<file path="src/rtl/pipe_ctrl_pkg.sv">
// Shared definitions for the pipeline hazard controller: RV32I major opcodes,
// controller state encoding and register-usage decode helpers.
package pipe_ctrl_pkg;

  localparam logic [6:0] OP_LOAD   = 7'b0000011;
  localparam logic [6:0] OP_STORE  = 7'b0100011;
  localparam logic [6:0] OP_BRANCH = 7'b1100011;
  localparam logic [6:0] OP_OP     = 7'b0110011;
  localparam logic [6:0] OP_OPIMM  = 7'b0010011;
  localparam logic [6:0] OP_LUI    = 7'b0110111;
  localparam logic [6:0] OP_AUIPC  = 7'b0010111;
  localparam logic [6:0] OP_JAL    = 7'b1101111;
  localparam logic [6:0] OP_JALR   = 7'b1100111;

  typedef enum logic {
    RUN,
    MEM_WAIT
  } ctrl_state_t;

  // Every opcode reads rs1 except the U-type and JAL formats, whose
  // rs1 field is immediate bits.
  function automatic logic uses_rs1(input logic [6:0] op);
    logic r;
    case (op)
      OP_LUI, OP_AUIPC, OP_JAL: r = 1'b0;
      OP_LOAD, OP_STORE, OP_BRANCH, OP_OP, OP_OPIMM, OP_JALR: r = 1'b1;
      default: r = 1'b1;
    endcase
    return r;
  endfunction

  // Only R-type, stores and branches carry a real rs2 field.
  function automatic logic uses_rs2(input logic [6:0] op);
    return (op == OP_OP) || (op == OP_STORE) || (op == OP_BRANCH);
  endfunction

endpackage

</file>
<file path="src/rtl/load_use_detect.sv">
// Combinational load-use hazard detection between the ID and EX stages.
module load_use_detect
  import pipe_ctrl_pkg::*;
(
  input  logic [31:0] id_inst,
  input  logic [31:0] ex_inst,
  output logic        lu_hazard
);

  logic [6:0] ex_op;
  logic [6:0] id_op;
  logic [4:0] ex_rd;
  logic [4:0] id_rs1;
  logic [4:0] id_rs2;
  logic       unused_bits;

  assign ex_op  = ex_inst[6:0];
  assign ex_rd  = ex_inst[11:7];
  assign id_op  = id_inst[6:0];
  assign id_rs1 = id_inst[19:15];
  assign id_rs2 = id_inst[24:20];

  assign unused_bits = ^{id_inst[31:25], id_inst[14:7], ex_inst[31:12]};

  // A load writing x0 never produces a value, so it never stalls.
  always_comb begin
    lu_hazard = 1'b0;
    if ((ex_op == OP_LOAD) && (ex_rd != 5'd0)) begin
      lu_hazard = ((ex_rd == id_rs1) && uses_rs1(id_op)) ||
                  ((ex_rd == id_rs2) && uses_rs2(id_op));
    end
  end

endmodule

</file>
<file path="src/rtl/pipeline_hazard_ctrl.sv">
// Central hazard controller: priority mux for pipeline register enables and
// flushes, memory-wait FSM with sticky timeout, and saturating perf counters.
module pipeline_hazard_ctrl
  import pipe_ctrl_pkg::*;
#(
  parameter int unsigned CNT_W    = 16,
  parameter int unsigned MAX_WAIT = 255
) (
  input  logic             clk,
  input  logic             rst,
  input  logic [31:0]      id_inst,
  input  logic [31:0]      ex_inst,
  input  logic             ex_redirect,
  input  logic             mem_req,
  input  logic             mem_ready,
  output logic             pc_write,
  output logic             if_id_write,
  output logic             if_id_flush,
  output logic             id_ex_write,
  output logic             id_ex_flush,
  output logic             ex_mem_write,
  output logic             mem_wb_write,
  output logic [CNT_W-1:0] stall_cnt,
  output logic [CNT_W-1:0] flush_cnt,
  output logic             mem_timeout
);

  localparam int unsigned WAIT_W = $clog2(MAX_WAIT + 1);
  localparam logic [WAIT_W-1:0] WAIT_MAX = WAIT_W'(MAX_WAIT);

  logic              lu_hazard;
  logic              freeze;
  logic              do_flush;
  logic              do_stall;

  ctrl_state_t       state_q, state_d;
  logic [WAIT_W-1:0] wait_cnt_q, wait_cnt_d;
  logic              timeout_q, timeout_d;
  logic [CNT_W-1:0]  stall_q, stall_d;
  logic [CNT_W-1:0]  flush_q, flush_d;

  load_use_detect u_lu (
    .id_inst   (id_inst),
    .ex_inst   (ex_inst),
    .lu_hazard (lu_hazard)
  );

  assign freeze = mem_req & ~mem_ready;

  // Priority mux: reset, freeze, redirect, load-use, normal flow.
  always_comb begin
    pc_write     = 1'b1;
    if_id_write  = 1'b1;
    if_id_flush  = 1'b0;
    id_ex_write  = 1'b1;
    id_ex_flush  = 1'b0;
    ex_mem_write = 1'b1;
    mem_wb_write = 1'b1;
    do_flush     = 1'b0;
    do_stall     = 1'b0;
    if (rst) begin
      do_flush = 1'b0;
    end else if (freeze) begin
      pc_write     = 1'b0;
      if_id_write  = 1'b0;
      id_ex_write  = 1'b0;
      ex_mem_write = 1'b0;
      mem_wb_write = 1'b0;
    end else if (ex_redirect) begin
      if_id_flush = 1'b1;
      id_ex_flush = 1'b1;
      do_flush    = 1'b1;
    end else if (lu_hazard) begin
      pc_write    = 1'b0;
      if_id_write = 1'b0;
      id_ex_flush = 1'b1;
      do_stall    = 1'b1;
    end
  end

  // Memory-wait FSM and next values of the counters.
  always_comb begin
    state_d    = state_q;
    wait_cnt_d = wait_cnt_q;
    timeout_d  = timeout_q;
    stall_d    = stall_q;
    flush_d    = flush_q;
    case (state_q)
      RUN: begin
        if (freeze) begin
          state_d    = MEM_WAIT;
          wait_cnt_d = WAIT_W'(1);
        end
      end
      MEM_WAIT: begin
        if (freeze) begin
          if (wait_cnt_q == WAIT_MAX) begin
            timeout_d = 1'b1;
          end else begin
            wait_cnt_d = wait_cnt_q + WAIT_W'(1);
          end
        end else begin
          state_d    = RUN;
          wait_cnt_d = '0;
        end
      end
      default: begin
        state_d    = RUN;
        wait_cnt_d = '0;
      end
    endcase
    if (do_stall && (stall_q != '1)) stall_d = stall_q + CNT_W'(1);
    if (do_flush && (flush_q != '1)) flush_d = flush_q + CNT_W'(1);
  end

  // State and counter registers with synchronous reset.
  always_ff @(posedge clk) begin
    if (rst) begin
      state_q    <= RUN;
      wait_cnt_q <= '0;
      timeout_q  <= 1'b0;
      stall_q    <= '0;
      flush_q    <= '0;
    end else begin
      state_q    <= state_d;
      wait_cnt_q <= wait_cnt_d;
      timeout_q  <= timeout_d;
      stall_q    <= stall_d;
      flush_q    <= flush_d;
    end
  end

  assign stall_cnt   = stall_q;
  assign flush_cnt   = flush_q;
  assign mem_timeout = timeout_q;

endmodule
</file>
<file path="config.mk">
export PLATFORM = ihp-sg13g2
export DESIGN_NAME = pipeline_hazard_ctrl
export DESIGN_NICKNAME = d
export VERILOG_FILES = /design/src/rtl/pipe_ctrl_pkg.sv /design/src/rtl/load_use_detect.sv /design/src/rtl/pipeline_hazard_ctrl.sv
export SDC_FILE = /design/constraint.sdc
export NUM_CORES = 1
export LEC_CHECK = 0
export BUFFER_PORTS_ARGS = -buffer_cell sg13g2_buf_2
export CORE_MARGIN = 25
export CORE_UTILIZATION = 45
export CTS_CLUSTER_SIZE = 6
export DETAILED_ROUTE_END_ITERATION = 8
export HOLD_SLACK_MARGIN = 0.12
export MAX_ROUTING_LAYER = Metal4
export PLACE_DENSITY = 0.74
export SETUP_SLACK_MARGIN = 0.4
export SLEW_MARGIN = 30
export SYNTH_ARGS = -nofsm -noshare
export SYNTH_HDL_FRONTEND = slang
export SYNTH_SLANG_ARGS = --single-unit
</file>
<file path="constraint.sdc">
create_clock -name clk -period 1.5 [get_ports clk]
set_input_delay 0.15 -clock clk [delete_from_list [all_inputs] [get_ports clk]]
set_output_delay 0.15 -clock clk [all_outputs]
set_load 0.05 [all_outputs]
</file>
==> summary.txt, run 1 <==
Clock tree
  • Num CTS Buffers: 9
  • Clock buffer depth: 2
  • TritonCTS clock tree: built
  • H-tree depth: 3
  • Clk Latency, worst-skew pair: 230 ps
  • CTS root buf: buf_4
  • Clock sink count: between 40 and 50
  • CTS clk-pin slew, worst paths: 40 ps

Logic synthesis
  • Yosys cell types: 31
  • Syn Area/Cell: ~15 um^2
  • Sequential share of the synthesized area: a little under half
  • Post-Synthesis Cells: a little under 300
  • YS warnings: 1
  • Top_reg_cell synth: dfrbpq_1
  • Post-synthesis cell area: between 0.004 and 0.005 mm^2
  • Flops & latches, synth: between 40 and 50

Global routing
  • GRT Total Usage: under 10%
  • Largest net degree at the start of global routing: 9
  • GR Layer Usage Metal2: between 15 and 20%
  • Grt ovf: 0
  • GR Layer Usage Metal4: less than 1%
  • Metal3 Use GR: roughly a tenth
  • Vias in the first global route: ~2.5k
  • First-pass GRT wire length: 16040 um
  • GRT busiest layer: Metal2
  • Initial antenna violation count: 0

STA
  • Slew @ Worst Pin: around 250 ps
  • Fin crit period: 1269 ps
  • Final Hold Fails: 0
  • Final setup fails: 0
  • Layout Skew: approximately 6.7 ps
  • RSZ-0062 raised after global routing: yes
  • FMAX: about 790 MHz
  • Setup Total Neg Slack: 0 ps
  • Final Cycle Share: between 80% and 90%
  • Final Worst Setup Slack: 230.8 ps
  • Max Slew Vio Count: 0
  • Relative slew slack: between 80% and 90%
  • Max-fanout violation count: 0

Critical path
  • Required @ worst endpoint: approximately 1400 ps
  • Slowest CP cell: nor4_2
  • Crit-path leading delay family: simple AND/OR/NAND/NOR gates
  • Crit path to: if_id_write
  • Reg2Reg Setup Slack: 270 ps
  • CP Launch Type: input port
  • Largest fanout on the critical path: 3
  • Critical path class: input port to primary output
  • CP Launch Point: ex_inst[7]
  • R2r worst-path depth: 8
  • Worst path cell trace: buf_16, xnor2_1, nand4_1, nor4_2, o21ai_1, buf_2, o21ai_1, nand2_2, buf_8
  • Arr. time, crit path: 1120 ps
  • Max stage delay on crit path: between 150 and 200 ps
  • Endpoint class of the critical path: primary output
  • Buf/Inv on CP: 3
  • Number of cells on the critical path: 9
  • FF-to-FF Start: flush_cnt[2]$_SDFFE_PP0P_
  • Crit-path most repeated cell: o21ai_1
  • Capture point of the worst reg-to-reg path: flush_cnt[14]$_SDFFE_PP0P_

Detailed routing
  • WL/cell: around 23 um
  • Post-Route WL: around 11000 um
  • Metal3 WL post-DR: between 4000 and 5000 um
  • DR vias: approximately 2.6k
  • Antenna Nets Post-Route: 0
  • DRC viols: 0
  • Vias per cell: 5.425
  • Wl on Metal2: about 5800 um
  • Initial DRC Count: 166
  • Wire length on Metal4: between 300 and 400 um
  • DRT Pass-1 Iters: 5

Finish
  • Ratio of cells with drive above 1 in the final layout: a little over a third
  • Finished Layout Cells: 480
  • P&R area growth vs syn: 46.74%
  • Most frequent cells in the layout: 74 x buf_2, 47 x buf_1, 42 x tiehi
  • Diode count: 0
  • Leading cell type in the layout, fill and taps excluded: buf_2
  • Nets: 544
  • Fillcell total: around 490

Die
  • Die W: 150.2 um
  • N_taps: 0
  • Die area: 0.02255 mm^2
  • Area of the core: between 0.009 and 0.01 mm^2
  • Die height: roughly 150 um
  • I/O pin cnt: 109
  • Std cell rows: 26
  • Starting density of the core: between 40% and 50%

Outcome
  • Status: complete, no violations

Run
  • Max-cap violations: 0

Power
  • Peak VDD IR: roughly 0.0038 V
  • Pwr per Cell Area: 333.4 mW/mm^2
  • Pleak: roughly 240 nW

Placement
  • Routability-driven placement congestion ratio: about 0.73
  • Placed insts: a little over 400
  • Port Buf Inserts: 73
  • Post-placement worst setup slack: roughly 66 ps
  • Post-DP HPWL: approximately 7600 um

Min path
  • Min-delay worst type: input port to flop
## logic make-up (layout without fill, tap and decap cells)
kind of cell / after synthesis / after routing / synth area share (%)
compound gates: 56 / 56 / 11.65
flops: 42 / 42 / 45.58
simple gates: 138 / 138 / 29.30
buf+inv: 35 / 177 / 5.105
mux: 2 / 2 / 0.8039
other cells: 1 / 42 / 0.1608
xor+xnor: 23 / 23 / 7.396
## how the worst min path moves through the flow
stage,from,end,slack (ps),cells past startpoint
after global placement,mem_timeout$_SDFFE_PP0P_,mem_timeout$_SDFFE_PP0P_,280,2
after detailed placement,mem_timeout$_SDFFE_PP0P_,mem_timeout$_SDFFE_PP0P_,290,2
after floorplan,wait_cnt_q[4]$_SDFFE_PP0P_,wait_cnt_q[4]$_SDFFE_PP0P_,300,2
after CTS,rst,state_q$_SDFF_PP0_,130,2
after global routing,rst,state_q$_SDFF_PP0_,120,2
final,rst,state_q$_SDFF_PP0_,130,2
## synth_stat cells, drive strengths merged, types with 6 or more instances
cell,number,area [um^2]
inv,21,114.3
buf,14,116.1
nand3,14,127.0
nor3,10,90.72
or3,10,128.8
a21oi,27,244.9
xor2,8,116.1
nor2,34,246.8
nor2b,10,90.72
nand4,11,119.8
o21ai,22,199.6
and2,6,54.43
nor4,6,87.09
and3,8,101.6
dfrbpq,42,2058
xnor2,15,217.7
nand2,19,137.9
## where the power goes
| group | total (mW) | internal, mW | switching, mW |
|---|---|---|---|
| Clock | 0.510 | 0.240 | 0.269 |
| Sequential | 1.52 | 1.52 | 0.00265 |
| Combinational | 0.175 | 0.0773 | 0.0982 |
## cell type report
cell class	count	area (um^2)	area share [%]
multi-input combinational	219	2455	37.06
clock buffer	10	137.9	2.082
inverter	21	114.3	1.726
tie	42	304.8	4.601
sequential	42	2103	31.74
clock inverter	6	32.66	0.4930
timing repair buffer	140	1477	22.30
## state kept, by name (all words and copies together), names as in the netlist
name and count:
flush_cnt 16, mem_timeout 1, stall_cnt 16, state_q 1, wait_cnt_q 8
## per-stage QoR
step | utilization, % | area [um^2] | power [mW] | hold slack, ps
2_1_floorplan | - | 4942 | 1.626 | 298.5
4_1_cts | 63.21 | 6173 | 2.206 | 127.7
3_3_place_gp | 56.86 | 5552 | 1.676 | 278.8
6_report | 67.84 | 6624 | 2.208 | 133.4
5_1_grt | 67.84 | 6624 | 2.293 | 121.1
3_5_place_dp | 56.86 | 5552 | 1.679 | 294.3
## repair_timing
action / CTS / global route
pin swaps: 26 / 42
setup buffers: 35 / 18
hold buffers: 1 / 0
resized for setup: 35 / 46
hold endpoints to repair: 2 / 0
endpoints found under the setup margin: 37 / 42
## layer usage
metal | vias to the layer above | share of wire, %
Metal5 | - | 0
Metal4 | 0 | 3.4
Metal3 | 62 | 43
Metal1 | 1384 | -
Metal2 | 1158 | 53
(Power assumes the default switching activity.)
==> run 2, diff against run 1 <==
==> constraint.sdc (replaced) <==
create_clock -name clk -period 1.3 [get_ports clk]
set_input_delay 0.13 -clock clk [delete_from_list [all_inputs] [get_ports clk]]
set_output_delay 0.13 -clock clk [all_outputs]
set_load 0.05 [all_outputs]
==> summary.txt, run 2 (same netlist as run 1, synthesis figures left out) <==
STA
  • Final setup fails: 0 (unchanged)
  • Layout Skew: 4.469 ps (-2.194 ps)
  • Slew @ Worst Pin: 186.4 ps (-66.28 ps)
  • Hold slack: 122.3 ps (-11.11 ps)
  • Relative slew slack: 92.57% (+2.6 points)
  • Final Cycle Share: a little over nine tenths
  • Final Hold Fails: 0 (unchanged)
  • RSZ-0062 raised after global routing: yes
  • FMAX: 816.6 MHz
  • Max-fanout violation count: 0 (unchanged)
  • Max Slew Vio Count: 0 (unchanged)
  • Fin crit period: 1225 ps

Finish
  • Nets: 566 (+4.0%)
  • Diode count: 0 (unchanged)
  • Most frequent cells in the layout: 80 x buf_2, 63 x buf_1, 42 x tiehi
  • Leading cell type in the layout, fill and taps excluded: buf_2
  • P&R area growth vs syn: 47.59%
  • Ratio of cells with drive above 1 in the final layout: 35.86% (-0.81 points)
  • Design area: 0.006662 mm^2 (+0.58%)

Detailed routing
  • Initial DRC Count: 169 (+1.8%)
  • DR vias: 2661 (+2.2%)
  • Post-Route WL: 10890 um (-0.27%)
  • Vias per cell: 5.301 (-2.3%)
  • DRC viols: 0 (unchanged)
  • Antenna Nets Post-Route: 0 (unchanged)
  • DRT Pass-1 Iters: 4 (-1)
  • WL/cell: 21.70 um (-4.6%)

Critical path
  • CP Launch Type: input port
  • Slowest CP cell: nor4_2
  • Max stage delay on crit path: 170 ps (about the same)
  • R2r worst-path depth: 7 (-1)
  • Largest fanout on the critical path: 2 (-1)
  • Crit-path leading delay family: simple AND/OR/NAND/NOR gates
  • Number of cells on the critical path: 9 (unchanged)
  • Buf/Inv on CP: 3 (unchanged)
  • Critical path class: input port to primary output
  • Arr. time, crit path: 1090 ps (-30 ps)
  • Worst path cell trace: buf_2, xnor2_1, nand4_1, nor4_2, o21ai_1, buf_2, o21ai_1, nand2_2, buf_4
  • Endpoint class of the critical path: primary output
  • Required @ worst endpoint: 1170 ps (-180 ps)

Clock tree
  • Clock buffer depth: 2 (unchanged)
  • CTS root buf: buf_4
  • Clk Latency, worst-skew pair: 230 ps (about the same)
  • H-tree depth: 3 (unchanged)
  • CTS clk-pin slew, worst paths: 50 ps (about the same)
  • Clock sink count: 42 (unchanged)
  • TritonCTS clock tree: built
  • Num CTS Buffers: 9 (unchanged)

Die
  • Area of the core: 0.009765 mm^2 (unchanged)
  • N_taps: 0 (unchanged)
  • I/O pin cnt: 109 (unchanged)
  • Die height: 150.2 um (unchanged)
  • Die area: 0.02255 mm^2 (unchanged)
  • Starting density of the core: 46.23% (unchanged)
  • Std cell rows: 26 (unchanged)
  • Die W: 150.2 um (unchanged)

Placement
  • Routability-driven placement congestion ratio: 0.7031 (-3.8%)
  • Port Buf Inserts: 73 (unchanged)
  • Post-DP HPWL: 7965 um (+5.3%)
  • Placed cell areas: 0.005724 mm^2 (+3.1%)

Global routing
  • Grt ovf: 0 (unchanged)
  • Initial antenna violation count: 0 (unchanged)
  • First-pass GRT wire length: 16450 um (+2.6%)
  • Vias in the first global route: 2629 (+5.5%)
  • GRT Total Usage: 9.123% (+0.14 points)
  • Largest net degree at the start of global routing: 9 (unchanged)

Power
  • Pleak: 230.7 nW (-2.4%)
  • Pwr per Cell Area: 382.4 mW/mm^2 (+15%)
  • Peak VDD IR: 0.005584 V (+47%)

Min path
  • Min-delay worst type: input port to flop
  • Hold path depth: 3 (+1)

Outcome
  • Status: complete, no violations

Run
  • Max-cap violations: 0 (unchanged)
-- run 2: worst paths after layout --
kind	from	to	slack, ps
worst max-delay path	ex_inst[11]	if_id_write	80
worst min-delay path	mem_req	state_q$_SDFF_PP0_	120
worst max register to register	stall_cnt[0]$_SDFFE_PP0P_	stall_cnt[11]$_SDFFE_PP0P_	100
worst min register to register	mem_timeout$_SDFFE_PP0P_	mem_timeout$_SDFFE_PP0P_	310
-- run 2: worst min-delay path, cell delays in order --
cell	delay [ps]
buf_2	70
nand2b_2	60
nor2_1	60
-- run 2: metal layers --
layer   up-vias  global-route usage (%)  wire (um)
Metal3       69                   9.668       4562
Metal4        0                 0.08339        320
Metal2     1163                   17.45       6012
Metal5        -                       -          0
Metal1     1429                       -          -
-- run 2: cell type report --
type / instances / area (um^2)
Timing Repair Buffer: 162 / 1540
Tie cell: 42 / 304.8
Inverter: 21 / 119.8
Clock inverter: 6 / 32.66
Sequential cell: 42 / 2099
Fill cell: 502 / 3103
Multi-Input combinational cell: 219 / 2428
Clock buffer: 10 / 137.9
-- run 2: where the power goes --
part	switching, mW	internal [mW]
clock	0.323	0.277
combinational	0.111	0.0804
sequential	0.00223	1.75
-- run 2: repair_timing --
| action | in CTS | in global routing |
|---|---|---|
| endpoints found under the setup margin | 44 | 53 |
| pin swaps | 30 | 18 |
| cloned | 0 | 0 |
| hold buffers | 1 | 0 |
| resized for setup | 28 | 39 |
| setup buffers | 43 | 16 |
| endpoints found under the hold margin | 1 | 0 |
-- run 2: per-stage QoR --
stage / setup slack [ps] / TNS, ps / std cells / power (mW) / utilization [%]
CTS: 45.97 / 0 / 486 / 2.556 / 65.16
finish: 75.43 / 0 / 502 / 2.548 / 68.23
global placement: 4.385 / 0 / 426 / 1.942 / 58.62
detailed placement: -33.29 / -97.80 / 426 / 1.946 / 58.62
global route: -32.82 / -129.0 / 502 / 2.625 / 68.23
floorplan: -9.937 / -13.37 / 338 / 1.880 / -
==> run 3, diff against run 2 <==
--- a/config.mk
+++ b/config.mk
@@ -7,12 +7,13 @@
 export LEC_CHECK = 0
 export BUFFER_PORTS_ARGS = -buffer_cell sg13g2_buf_2
 export CORE_MARGIN = 25
-export CORE_UTILIZATION = 45
+export CORE_UTILIZATION = 50
 export CTS_CLUSTER_SIZE = 6
 export DETAILED_ROUTE_END_ITERATION = 8
 export HOLD_SLACK_MARGIN = 0.12
 export MAX_ROUTING_LAYER = Metal4
-export PLACE_DENSITY = 0.74
+export PLACE_DENSITY = 0.81
+export REMOVE_ABC_BUFFERS = 1
 export SETUP_SLACK_MARGIN = 0.4
 export SLEW_MARGIN = 30
 export SYNTH_ARGS = -nofsm -noshare
==> summary.txt, run 3 (same netlist as run 1, synthesis figures left out) <==
Clock tree
  • Clock sink count: 42 (unchanged)
  • CTS clk-pin slew, worst paths: 50 ps (about the same)
  • Num CTS Buffers: 9 (unchanged)
  • Clock buffer depth: 2 (unchanged)
  • Clk Latency, worst-skew pair: 230 ps (about the same)
  • H-tree depth: 3 (unchanged)
  • TritonCTS clock tree: built
  • CTS root buf: buf_4

Finish
  • Finished Layout Cells: 488 (-2.8%)
  • Leading cell type in the layout, fill and taps excluded: buf_2
  • Diode count: 0 (unchanged)
  • Most frequent cells in the layout: 68 x buf_2, 52 x buf_1, 42 x tiehi
  • Fillcell total: 325 (-35%)
  • P&R area growth vs syn: 49.88%
  • Nets: 553 (-2.3%)
  • Ratio of cells with drive above 1 in the final layout: 34.43% (-1.4 points)
  • Final Core Density: 78.87% (+11 points)

Global routing
  • Initial antenna violation count: 0 (unchanged)
  • GRT Total Usage: 9.530% (+0.41 points)
  • Grt ovf: 0 (unchanged)
  • Vias in the first global route: 2598 (-1.2%)
  • First-pass GRT wire length: 16720 um (+1.6%)
  • Largest net degree at the start of global routing: 9 (unchanged)

Placement
  • Post-placement worst setup slack: -50.08 ps (-16.78 ps)
  • Post-DP HPWL: 8093 um (+1.6%)
  • Routability-driven placement congestion ratio: 0.6346 (-9.7%)
  • Placed insts: 436 (+2.3%)
  • Port Buf Inserts: 73 (unchanged)

Detailed routing
  • DRC viols: 0 (unchanged)
  • Post-Route WL: 11130 um (+2.1%)
  • DR vias: 2668 (+0.26%)
  • Vias per cell: 5.467 (+3.1%)
  • Initial DRC Count: 198 (+17%)
  • Antenna Nets Post-Route: 0 (unchanged)
  • WL/cell: 22.80 um (+5.1%)
  • DRT Pass-1 Iters: 5 (+1)

Die
  • I/O pin cnt: 109 (unchanged)
  • Die area: 0.02103 mm^2 (-6.7%)
  • Die height: 145.0 um (-3.4%)
  • N_taps: 0 (unchanged)
  • Area of the core: 0.008578 mm^2 (-12%)
  • Std cell rows: 24 (-7.7%)
  • Starting density of the core: 52.62% (+6.4 points)
  • Die W: 145.0 um (-3.4%)

STA
  • Relative slew slack: 91.32% (-1.2 points)
  • Hold slack: 185.7 ps (+63.41 ps)
  • Final Cycle Share: 100.1% (+5.9 points)
  • Max Slew Vio Count: 0 (unchanged)
  • Final Hold Fails: 0 (unchanged)
  • RSZ-0062 raised after global routing: yes
  • Slew @ Worst Pin: 217.6 ps (+31.27 ps)
  • Layout Skew: 5.043 ps (+0.5748 ps)
  • Final Worst Setup Slack: -1.482 ps (-76.91 ps)
  • Fin crit period: 1301 ps (+76.91 ps)
  • Final setup fails: 1 (+1)
  • FMAX: 768.4 MHz (-5.9%)
  • Max-fanout violation count: 0 (unchanged)

Power
  • Internal: 2.118 mW (+0.31%)
  • Seq pwr share: 69.0% (about the same)
  • Comb pwr share: 8.4% (+0.9 points)
  • Pleak: 168.9 nW (-27%)
  • Net Sw Frac: 16.68% (-0.45 points)
  • P_sw: 424.0 uW (-2.8%)
  • Peak VDD IR: 0.003191 V (-43%)
  • Pwr Total: 2.542 mW (-0.23%)
  • Clock share of power: 22.6% (-1.0 points)
  • Pwr per Cell Area: 375.7 mW/mm^2 (-1.8%)

Min path
  • Min-delay worst type: input port to flop

Critical path
  • Endpoint class of the critical path: flop
  • Required @ worst endpoint: 1410 ps (+240 ps)
  • Critical path class: input port to flop
  • Largest fanout on the critical path: 6 (+4)
  • CP Launch Type: input port
  • Arr. time, crit path: 1410 ps (+320 ps)

Outcome
  • Failing checks: negative setup slack
  • Status: finished, violations left

Run
  • Max-cap violations: 0 (unchanged)
[run 3: area by class of cell]
| cell class | instances | area [um^2] | share of cell area, % |
|---|---|---|---|
| Inverter | 21 | 119.8 | 1.770 |
| Sequential cell | 42 | 2081 | 30.76 |
| Clock buffer | 9 | 130.6 | 1.931 |
| Tie cell | 42 | 304.8 | 4.505 |
| Timing Repair Buffer | 149 | 1646 | 24.32 |
| Clock inverter | 6 | 32.66 | 0.4827 |
| Multi-Input combinational cell | 219 | 2451 | 36.23 |
[run 3: worst max-delay path, cell delays in order]
cell,delay (ps)
buf_16,60
xor2_1,100
or4_1,180
nor4_2,150
o21ai_1,80
buf_4,90
buf_1,80
buf_8,80
buf_16,70
buf_4,80
or4_1,220
a21oi_2,80
[run 3: stage by stage]
| step | setup TNS (ps) | instance area [um^2] |
|---|---|---|
| 6_report | -1.482 | 6766 |
| 5_1_grt | -245.9 | 6766 |
| 4_1_cts | 0 | 6350 |
| 3_5_place_dp | -435.0 | 5665 |
| 3_3_place_gp | -167.9 | 5665 |
| 2_1_floorplan | -6657 | 4696 |
[run 3: path summary, 6_finish.rpt]
check                                  from                         end  slack (ps)  cells past startpoint
setup / recovery                ex_inst[10]  stall_cnt[12]$_SDFFE_PP0P_          -1                     12
hold / removal                          rst   stall_cnt[8]$_SDFFE_PP0P_         190                      3
setup reg to reg  flush_cnt[3]$_SDFFE_PP0P_   flush_cnt[6]$_SDFFE_PP0P_          70                      7
hold reg to reg    mem_timeout$_SDFFE_PP0P_    mem_timeout$_SDFFE_PP0P_         300                      2
[run 3: power by group through the flow]
stage          combinational, mW  sequential, mW  clock, mW
2_1_floorplan             0.0726            1.78          0
3_3_place_gp               0.153            1.78          0
3_5_place_dp               0.157            1.78          0
4_1_cts                    0.186            1.75      0.585
5_1_grt                    0.233            1.75      0.638
6_report                   0.213            1.76      0.573
[run 3: layer usage]
| layer | up-vias | track usage, % | wire, um |
|---|---|---|---|
| Metal2 | 1196 | 19.04 | 6644 |
| Metal1 | 1403 | - | - |
| Metal5 | - | - | 0 |
| Metal4 | 0 | 0 | 301 |
| Metal3 | 69 | 9.545 | 4182 |
[run 3: repair_timing]
action / CTS / global route
setup buffers: 21 / 15
gates resized for setup: 60 / 50
endpoints found under the hold margin: 0 / 1
pin swaps: 43 / 33
endpoints found under the setup margin: 47 / 52
hold buffers: 0 / 1
